[src/rtl/pulse_interval_meter.sv]
// Pulse interval meter.
// Counts count_en ticks between successive pulse_in strobes. Measurement is
// back-to-back, so the strobe that closes one interval also opens the next.
// Each completed interval goes to a single-entry valid/ready output register.
// When that register is still holding an unaccepted result, the new result is
// discarded and a one-cycle dropped pulse is raised.
module pulse_interval_meter #(
  parameter int W = 9
) (
  input  logic         clock,
  input  logic         reset,
  input  logic         arm,
  input  logic         count_en,
  input  logic         pulse_in,
  output logic [W-1:0] meas_value,
  output logic         meas_ovf,
  output logic         meas_valid,
  input  logic         meas_ready,
  output logic         dropped
);

  localparam logic [W-1:0] CNT_MAX  = {W{1'b1}};
  localparam logic [W-1:0] CNT_ZERO = {W{1'b0}};
  localparam logic [W-1:0] CNT_ONE  = {{(W-1){1'b0}}, 1'b1};

  typedef enum logic [0:0] {
    IDLE    = 1'b0,
    MEASURE = 1'b1
  } state_t;

  state_t       state_r;
  state_t       state_nxt_s;
  logic [W-1:0] cnt_r;
  logic [W-1:0] cnt_nxt_s;
  logic         cnt_ovf_r;
  logic         cnt_ovf_nxt_s;

  logic         ev_s;
  logic         done_s;
  logic [W:0]   sum_s;
  logic         res_ovf_s;
  logic [W-1:0] res_value_s;

  logic [W-1:0] meas_value_r;
  logic         meas_ovf_r;
  logic         meas_valid_r;
  logic         dropped_r;

  // Every sampled-high pulse_in is an event; a held level counts once per cycle.
  assign ev_s = pulse_in;

  // Closing value: the end-cycle tick is included. The sum is one bit wider so
  // that a carry out of the W-bit counter shows up as saturation.
  assign sum_s       = {1'b0, cnt_r} + {{W{1'b0}}, count_en};
  assign res_ovf_s   = cnt_ovf_r | sum_s[W];
  assign res_value_s = res_ovf_s ? CNT_MAX : sum_s[W-1:0];

  // Holds the FSM state and the saturating interval counter.
  always_ff @(posedge clock) begin
    if (reset) begin
      state_r   <= IDLE;
      cnt_r     <= CNT_ZERO;
      cnt_ovf_r <= 1'b0;
    end else begin
      state_r   <= state_nxt_s;
      cnt_r     <= cnt_nxt_s;
      cnt_ovf_r <= cnt_ovf_nxt_s;
    end
  end

  // Computes the next state and counter, and flags a completed interval.
  always_comb begin
    state_nxt_s   = state_r;
    cnt_nxt_s     = cnt_r;
    cnt_ovf_nxt_s = cnt_ovf_r;
    done_s        = 1'b0;
    case (state_r)
      IDLE: begin
        // The start cycle's tick is deliberately not counted.
        cnt_nxt_s     = CNT_ZERO;
        cnt_ovf_nxt_s = 1'b0;
        if (arm && ev_s) begin
          state_nxt_s = MEASURE;
        end else begin
          state_nxt_s = IDLE;
        end
      end
      MEASURE: begin
        if (!arm) begin
          state_nxt_s   = IDLE;
          cnt_nxt_s     = CNT_ZERO;
          cnt_ovf_nxt_s = 1'b0;
        end else if (ev_s) begin
          // Closing strobe reopens the next interval straight away.
          done_s        = 1'b1;
          state_nxt_s   = MEASURE;
          cnt_nxt_s     = CNT_ZERO;
          cnt_ovf_nxt_s = 1'b0;
        end else if (count_en) begin
          if (cnt_r == CNT_MAX) begin
            cnt_nxt_s     = CNT_MAX;
            cnt_ovf_nxt_s = 1'b1;
          end else begin
            cnt_nxt_s     = cnt_r + CNT_ONE;
            cnt_ovf_nxt_s = cnt_ovf_r;
          end
        end else begin
          cnt_nxt_s     = cnt_r;
          cnt_ovf_nxt_s = cnt_ovf_r;
        end
      end
      default: begin
        state_nxt_s   = IDLE;
        cnt_nxt_s     = CNT_ZERO;
        cnt_ovf_nxt_s = 1'b0;
      end
    endcase
  end

  // Single-entry output register. It loads when empty or being drained,
  // otherwise it discards the new result and pulses dropped.
  always_ff @(posedge clock) begin
    if (reset) begin
      meas_value_r <= CNT_ZERO;
      meas_ovf_r   <= 1'b0;
      meas_valid_r <= 1'b0;
      dropped_r    <= 1'b0;
    end else begin
      dropped_r <= 1'b0;
      if (done_s) begin
        if (!meas_valid_r || meas_ready) begin
          meas_value_r <= res_value_s;
          meas_ovf_r   <= res_ovf_s;
          meas_valid_r <= 1'b1;
        end else begin
          dropped_r <= 1'b1;
        end
      end else if (meas_valid_r && meas_ready) begin
        meas_valid_r <= 1'b0;
      end else begin
        meas_valid_r <= meas_valid_r;
      end
    end
  end

  assign meas_value = meas_value_r;
  assign meas_ovf   = meas_ovf_r;
  assign meas_valid = meas_valid_r;
  assign dropped    = dropped_r;

endmodule

[config.mk]
export PLATFORM = ihp-sg13g2
export DESIGN_NAME = pulse_interval_meter
export DESIGN_NICKNAME = d
export VERILOG_FILES = /design/src/rtl/pulse_interval_meter.sv
export SDC_FILE = /design/constraint.sdc
export NUM_CORES = 1
export LEC_CHECK = 0
export BUFFER_PORTS_ARGS = -buffer_cell sg13g2_buf_2
export CORE_MARGIN = 20
export CORE_UTILIZATION = 45
export DETAILED_ROUTE_END_ITERATION = 10
export HOLD_SLACK_MARGIN = 0.05
export PLACE_DENSITY = 0.67
export SETUP_SLACK_MARGIN = 0.15
export SLEW_MARGIN = 20
export SYNTH_ARGS = -nofsm -noshare
export SYNTH_HDL_FRONTEND = slang
export SYNTH_SLANG_ARGS = --single-unit
[constraint.sdc]
create_clock -name clock -period 1.2 [get_ports clock]
set_input_delay 0.06 -clock clock [delete_from_list [all_inputs] [get_ports clock]]
set_output_delay 0.06 -clock clock [all_outputs]
set_load 0.1 [all_outputs]
=== After elaboration in Yosys (flattened, before gate mapping) ===
Index checks and enable logic that the tools add are counted.

* Reductions and logical operators: 9
* Multiplexer cells: 21
* Equality and inequality tests: 4
* Bitwise logic cells: 3
* $add $sub $neg: 2

{| class="wikitable"
|+ Operators by type and width
! operator !! count
|-
| $mux W9 || 5
|-
| $pmux W9 S2 || 1
|-
| $mux W1 || 13
|-
| $add A9 B1 Y10 || 1
|-
| $add A9 B1 Y9 const B || 1
|-
| $eq A9 B9 Y1 const B || 1
|-
| $reduce_and A2 Y1 || 3
|-
| $ne A4 B3 Y1 const B || 1
|-
| $ne A4 B4 Y1 const B || 1
|-
| $pmux W1 S2 || 2
|-
| $logic_and A1 B1 Y1 || 2
|-
| $ne A2 B1 Y1 const B || 1
|-
| $not A1 Y1 || 2
|-
| $reduce_bool A2 Y1 || 1
|-
| $reduce_or A2 Y1 || 1
|-
| $logic_not A1 Y1 || 1
|-
| $logic_or A1 B1 Y1 || 1
|-
| $or A1 B1 Y1 || 1
|}

* Output and inout port bits: 12
* Register bits: 23
* Input bits: 6

=== Depth between registers and ports, before layout ===
Gate-level depths: netlist of run 1.

* Depth after elaboration: 6
* Mapped depth: 5
* Gate-level depth less buffers: 4

=== Worst setup path before layout of run 1 ===
No wires, ideal clock.

* Path kind: reg-to-reg
* Start: reg meas_valid_r, in the netlist meas_valid
* End: reg meas_ovf_r, in the netlist meas_ovf
* Required time: 1072 ps
* Clock period less this slack: 1149 ps
* Arrival: 1021 ps
* Path slack: 51 ps
* Stages on the path, launching flop included: 6
* Cell sequence: dfrbpq_1 -> nand2b_1 -> nand2b_1 -> buf_1 -> nor2b_1 -> nor3_1

* Cells in the longest elaborated chain, start to end: 3

{| class="wikitable"
|+ RTL lines
! item !! line !! RTL
|-
| from (decl) || 46 || <nowiki>logic meas_valid_r;</nowiki>
|-
| from (signal assigned) || 141 || <nowiki>meas_valid_r <= meas_valid_r;</nowiki>
|-
| $logic_not A1 Y1 || 131 || <nowiki>if (!meas_valid_r || meas_ready) begin</nowiki>
|-
| $logic_or A1 B1 Y1 || 131 ||
|-
| $reduce_and A2 Y1 (no source line) || n/a ||
|-
| to (signal assigned) || 133 || <nowiki>meas_ovf_r <= res_ovf_s;</nowiki>
|-
| to (decl) || 45 || <nowiki>logic meas_ovf_r;</nowiki>
|}

No other way between the ends.
A chain may end at the register's enable or synchronous reset.

=== Final worst setup path of run 1 ===
* Start: reg cnt_r[1]
* End: reg meas_value_r[6], in the netlist meas_value[6]

* Cells in the longest elaborated chain, start to end: 3

{| class="wikitable"
|+ RTL lines
! item !! line !! RTL
|-
| from (decl) || 33 || <nowiki>logic [W-1:0] cnt_r;</nowiki>
|-
| from (signal assigned) || 66 || <nowiki>cnt_r <= cnt_nxt_s;</nowiki>
|-
| $add A9 B1 Y10 (*) || 54 || <nowiki>assign sum_s = {1'b0, cnt_r} + {{W{1'b0}}, count_en};</nowiki>
|-
| $or A1 B1 Y1 || 55 || <nowiki>assign res_ovf_s = cnt_ovf_r | sum_s[W];</nowiki>
|-
| $mux W9 (*) || 56 || <nowiki>assign res_value_s = res_ovf_s ? CNT_MAX : sum_s[W-1:0];</nowiki>
|-
| to (signal assigned) || 132 || <nowiki>meas_value_r <= res_value_s;</nowiki>
|-
| to (decl) || 44 || <nowiki>logic [W-1:0] meas_value_r;</nowiki>
|}

Mark *: on every way between the ends. The rest lies on a longest branch, timed or not.

==> key figures, run 1 <==
Clock network
  • Reg clk slew, reported paths: around 0.070 ns
  • Root Buffer: buf_2
  • CTS H-Tree Depth: 2
  • Total CTS buffers: 5
  • TritonCTS clock tree: built
  • Clk sink count: 23
  • Worst-case clock buffer depth: 2
  • Clock Latency Late Sink: roughly 0.20 ns

Cells and area
  • Layout area overhead: 31.9%
  • Post-layout util: ~66%
  • N_diodes: 0
  • Layout Nets: around 190
  • Most frequent cells in the layout: 27 x buf_2, 23 x tiehi, 19 x buf_1
  • Post-route cell area: approximately 2600 sq um
  • Commonest non-fill, non-tap cell in the layout: buf_2
  • Register Area: 1140 sq um
  • Multi-input logic area: 755 sq um
  • # fillers: 199
  • Layout cell share with drive strength beyond 1: 23.5%

Yosys
  • Synthesized flop and latch total: 23
  • Library cells used by synthesis: 21
  • Number of synthesis warnings: 1
  • Sequential fraction of the synthesis area: approximately 57%
  • Synth Cell Area: a little under 2000 sq um
  • Syn avg cell area: 17.5 sq um
  • Post-synthesis xor/xnor area fraction: about 3.7%
  • Largest family of logic cells by synthesized area: simple AND/OR/NAND/NOR gates
  • Post-synthesis simple-gate area fraction: a little under a quarter
  • Syn Inst Count: 113
  • Post-synthesis mux area share: 0%
  • Compound-Gate Fraction of Synth Area: a little over a tenth

Route
  • Max Used Layer: Metal4
  • WL/cell: approximately 19 microns
  • WL Metal2: 1840 microns
  • 1st-pass router iterations: 4
  • Via density: a little over 5
  • Routed Antenna Nets: 0
  • Metal4 wire length: about 63 microns
  • Metal3 wire length: approximately 1500 microns
  • DR DRC count: 0
  • Iteration-0 DRC Markers: 65
  • Total wire length: about 3400 microns
  • DR vias: between 900 and 1k

Power
  • P per Cell Area: approximately 530 nW/um^2
  • Leak: slightly below 0.1 uW
  • VDD IR max: approximately 5000 uV

Die
  • Full die area: around 11000 sq um
  • # Taps: 0
  • Die width: 106 microns
  • Initial Utilization: about 50%
  • Row count: 16
  • IO Pins: 18
  • Die height: ~110 microns
  • Core area: approximately 4000 sq um

STA
  • Relative slew slack: between 90 and 100%
  • Tcrit/Tclk final: a little over 80%
  • Max-slew violations: 0
  • Minimum clock period: roughly 0.99 ns
  • Fin. Hold Viols: 0
  • Final WS setup: 0.205 ns
  • RSZ-0062 raised after global routing: true
  • Max-fanout violation count: 0
  • Fmax: around 1000 MHz
  • Final setup fails: 0
  • Setup TNS: 0 ns
  • Worst Tran Pin Value: approximately 0.22 ns
  • Clock Skew: 0.0103 ns

Critical path
  • Kind of launch point of the worst setup path: flop
  • CP Class: reg2reg
  • Critical Path Sink Type: flop
  • Crit path required time: about 1.3 ns
  • Crit path arrival time: about 1.1 ns
  • CP Max Fanout: 6

Global route
  • First-pass GRT wire length: between 5000 and 6000 microns
  • Vias in the first global route: 944
  • Initial antenna violation count: 0
  • Largest net degree at the start of global routing: 9
  • Grt total ovfl: 0
  • Gr usage total: between 4 and 5%

Place
  • IO buf count: 17
  • Post-detailed-placement cell area: about 2300 sq um
  • Setup WS pre-CTS: around 0.13 ns
  • Placer Congestion: approximately 0.45
  • Post-DP HPWL: approximately 2400 microns

Min path
  • Worst hold path class: in2reg

Flow run
  • Max Cap Viol: 0

Outcome
  • Outcome: complete, no violations
[synth_stat cells]
cell / number / area [sq um]
inv_1: 13 / 70.8
nor2b_1: 4 / 36.3
xnor2_1: 5 / 72.6
nand4_1: 3 / 32.7
nand2_1: 2 / 14.5
nor2_1: 16 / 116
nand3_1: 3 / 27.2
a21oi_1: 4 / 36.3
nor3_1: 9 / 81.6
and3_1: 1 / 12.7
dfrbpq_1: 23 / 1130
o21ai_1: 3 / 27.2
a221oi_1: 9 / 131
and2_1: 3 / 27.2
or2_1: 2 / 18.1
and4_1: 1 / 14.5
tiehi: 1 / 7.26
nor3_2: 4 / 65.3
a21oi_2: 1 / 14.5
buf_1: 4 / 29.0
nand2b_1: 2 / 18.1
[sequential cells by signal (all words and copies together) (netlist names)]
signal,cells
cnt_r,9
meas_value,9
dropped,1
state_r,1
meas_valid,1
cnt_ovf_r,1
meas_ovf,1
[metal layers]
metal	vias to the layer above	global-route usage, %
Metal5	-	0
Metal2	401	10.9
Metal4	0	0
Metal3	6	7.21
Metal1	521	-
[power breakdown]
part	internal (uW)	total, uW	switching (uW)
Combinational	22.4	76.7	54.3
Sequential	1040	1040	3.18
Clock	104	270	166
Total	1170	1390	223
[final timing paths]
check / from / slack, ns / endpoint / cells past startpoint
worst min-delay path: arm / 0.06 / cnt_r[8] / 3
worst max register to register: cnt_r[1] / 0.21 / meas_value[6] / 5
worst max-delay path: cnt_r[1] / 0.21 / meas_value[6] / 5
worst min register to register: meas_value[2] / 0.31 / meas_value[2] / 2
[cell families (layout without fill, tap and decap cells)]
| logic type | Yosys count | after routing |
|---|---|---|
| xor+xnor | 5 | 5 |
| other cells | 1 | 23 |
| simple gates | 50 | 50 |
| flops | 23 | 23 |
| compound gates | 17 | 17 |
| buf+inv | 17 | 65 |
[critical path: stages, from the launching register on]
cell	delay, ns
dfrbpq_2	0.23
nand4_1	0.11
buf_2	0.13
nor3_2	0.13
xnor2_1	0.12
a221oi_1	0.14
[repair_timing]
| item | CTS | global route |
|---|---|---|
| resized for setup | 2 | 11 |
| pin swaps | 2 | 5 |
| setup endpoints to repair | 9 | 16 |
| endpoints found under the hold margin | 5 | 0 |
| hold buffers | 4 | 0 |
| setup buffers | 2 | 16 |
| gates cloned | 0 | 0 |
[per-stage QoR]
step	std cells	hold slack, ns	power (uW)
after floorplan	135	0.118	1110
after global placement	153	0.225	1130
after detailed placement	153	0.229	1130
after CTS	167	0.0552	1390
after global routing	183	0.0548	1430
final	183	0.0622	1390
[cell type report]
class                   instances  share of cell area [%]
repair buffers                 44                    15.8
clock inverters                 1                   0.208
inverters                      13                    2.71
multi-input cells              72                    28.9
tie cells                      23                    6.39
clock buffers                   7                    2.29
flip-flops and latches         23                    43.7
Note: power is estimated with default switching activity, not from simulation.
==> run 2, diff against run 1 <==
==> constraint.sdc (replaced) <==
create_clock -name clock -period 1 [get_ports clock]
set_input_delay 0.05 -clock clock [delete_from_list [all_inputs] [get_ports clock]]
set_output_delay 0.05 -clock clock [all_outputs]
set_load 0.1 [all_outputs]
==> run 2 against run 1 <==
Effect of this change: critical path depth rose by 1; setup slack got worse by 0.20 ns; die area did not move; cell area rose by 8.3%; routed wire length rose by 13%; combinational power rose by 25%; global-route usage rose by 0.73 points; sequential power rose by 20%; flip-flop and latch count did not move; count of clock-buffer cells in the layout did not move; sequential share of layout area fell by 3.4 points; critical path type unchanged; largest cell class unchanged; largest power group unchanged; highest routed layer unchanged.
==> key figures, run 2 (synthesis results as in run 1) <==
Cells and area
  • Layout cell share with drive strength beyond 1: 31.5% (+8.0 points)
  • Layout area overhead: 42.9%
  • Most frequent cells in the layout: 32 x buf_2, 29 x buf_1, 23 x tiehi
  • Commonest non-fill, non-tap cell in the layout: buf_2
  • N_diodes: 0 (unchanged)
  • Layout Nets: 205 (+9.0%)
  • Post-route cell area: 2830 sq um (+8.3%)

Route
  • 1st-pass router iterations: 4 (unchanged)
  • Routed Antenna Nets: 0 (unchanged)
  • Total wire length: 3840 microns (+13%)
  • Iteration-0 DRC Markers: 65 (unchanged)
  • WL/cell: 19.2 microns (+3.2%)
  • DR vias: 1038 (+12%)
  • DR DRC count: 0 (unchanged)
  • Via density: 5.19 (+2.3%)

Place
  • Placer Congestion: 0.468 (+3.3%)
  • Setup WS pre-CTS: 0.0274 ns (-0.101 ns)
  • Post-DP HPWL: 2600 microns (+6.2%)
  • Post-detailed-placement cell area: 2400 sq um (+4.4%)
  • IO buf count: 17 (unchanged)

STA
  • Final WS setup: 0.00374 ns (-0.202 ns)
  • Minimum clock period: 0.996 ns (+0.00150 ns)
  • Worst Tran Pin Value: 0.217 ns (+0.000246 ns)
  • Hold Slack: 0.0459 ns (-0.0163 ns)
  • Tcrit/Tclk final: 99.6% (+17 points)
  • Max-slew violations: 0 (unchanged)
  • Final setup fails: 0 (unchanged)
  • Fmax: 1000 MHz (-0.15%)
  • Fin. Hold Viols: 0 (unchanged)
  • Max-fanout violation count: 0 (unchanged)
  • Relative slew slack: 91.4% (about the same)
  • Clock Skew: 0.00697 ns (-0.00335 ns)
  • RSZ-0062 raised after global routing: true

Critical path
  • CP Class: reg2reg
  • Crit-path cells: nand4_1, buf_2, buf_1, nor3_2, xnor2_1, a221oi_1
  • CP max stage delay: 0.21 ns (-0.02 ns)
  • Crit path required time: 1.07 ns (-0.19 ns)
  • CP max-delay cell: dfrbpq_2
  • Crit path arrival time: 1.06 ns (about the same)
  • Critical Path Sink Type: flop
  • Kind of launch point of the worst setup path: flop
  • CP Max Fanout: 5 (-1)

Clock network
  • Clk sink count: 23 (unchanged)
  • CTS Hold Bufs: 3 (-1)
  • Reg clk slew, reported paths: 0.07 ns (about the same)
  • Clock Latency Late Sink: 0.21 ns (about the same)
  • TritonCTS clock tree: built
  • CTS H-Tree Depth: 2 (unchanged)
  • Root Buffer: buf_2
  • Worst-case clock buffer depth: 2 (unchanged)
  • Total CTS buffers: 5 (unchanged)

Die
  • # Taps: 0 (unchanged)
  • Row count: 16 (unchanged)
  • Initial Utilization: 49.8% (unchanged)
  • Core area: 3980 sq um (unchanged)
  • Die height: 106 microns (unchanged)
  • IO Pins: 18 (unchanged)
  • Full die area: 11300 sq um (unchanged)
  • Die width: 106 microns (unchanged)

Outcome
  • Outcome: complete, no violations

Min path
  • Worst hold path class: in2reg

Global route
  • Largest net degree at the start of global routing: 9 (unchanged)
  • Initial antenna violation count: 0 (unchanged)
  • Vias in the first global route: 1043 (+10%)
  • Gr usage total: 5.15% (+0.73 points)
  • Grt total ovfl: 0 (unchanged)
  • First-pass GRT wire length: 6130 microns (+15%)

Power
  • P per Cell Area: 593 nW/um^2 (+11%)
  • VDD IR max: 4250 uV (-15%)
  • Leak: 0.0873 uW (-11%)

Flow run
  • Max Cap Viol: 0 (unchanged)
## run 2: cell types whose count changed in the layout (fill, tap and decap cells not counted), sizes merged
cell         change
buf             +18
dlygate4sd3      -1
## run 2: worst max-delay path, delay by kind of cell (launching register included)
family                 cells  cell delay [ns]
flip-flops                 1             0.21
AO/OA/AOI/OAI              1             0.13
buffers and inverters      2             0.20
AND/OR/NAND/NOR            2             0.22
XOR/XNOR                   1             0.10
## run 2: final timing paths
| path | from | endpoint | slack [ns] | depth (start not counted) |
|---|---|---|---|---|
| max | cnt_r[1] | meas_value[6] | 0.004 | 6 |
| min | meas_ready | dropped | 0.05 | 3 |
| max reg2reg | cnt_r[1] | meas_value[6] | 0.004 | 6 |
| min reg2reg | meas_value[4] | meas_value[4] | 0.31 | 2 |
## run 2: final cells by class
cell class | instances | area [sq um]
timing repair buffer | 61 | 557
tie | 23 | 167
fill | 180 | 1150
multi-input combinational | 72 | 829
inverter | 13 | 70.8
clock buffer | 7 | 59.9
sequential | 23 | 1140
clock inverter | 1 | 5.44
## run 2: through the flow
step	cells	util, %	setup TNS, ns	power, uW
floorplan	135	-	0	1340
global placement	165	60.4	0	1360
detailed placement	165	60.4	0	1360
CTS	195	69.2	0	1680
global route	200	71.1	-0.571	1740
finish	200	71.1	0	1680
## run 2: power breakdown
group          internal (uW)  total, uW  switching (uW)
registers               1250       1250            3.79
clock network            125        329             203
logic                   27.8       96.2            68.3
## run 2: routing by layer
metal	wire, microns	vias to the layer above	track usage, %
Metal3	1520	31	7.27
Metal1	-	557	-
Metal2	2160	450	14.2
Metal5	0	-	0
Metal4	151	0	0
## run 2: repair_timing
action                     4_1_cts  5_1_grt
hold endpoints to repair         5        1
gates cloned                     0        0
gates resized for setup         16       10
pin swaps                        8       10
setup endpoints to repair       19       19
setup buffers                   19        5
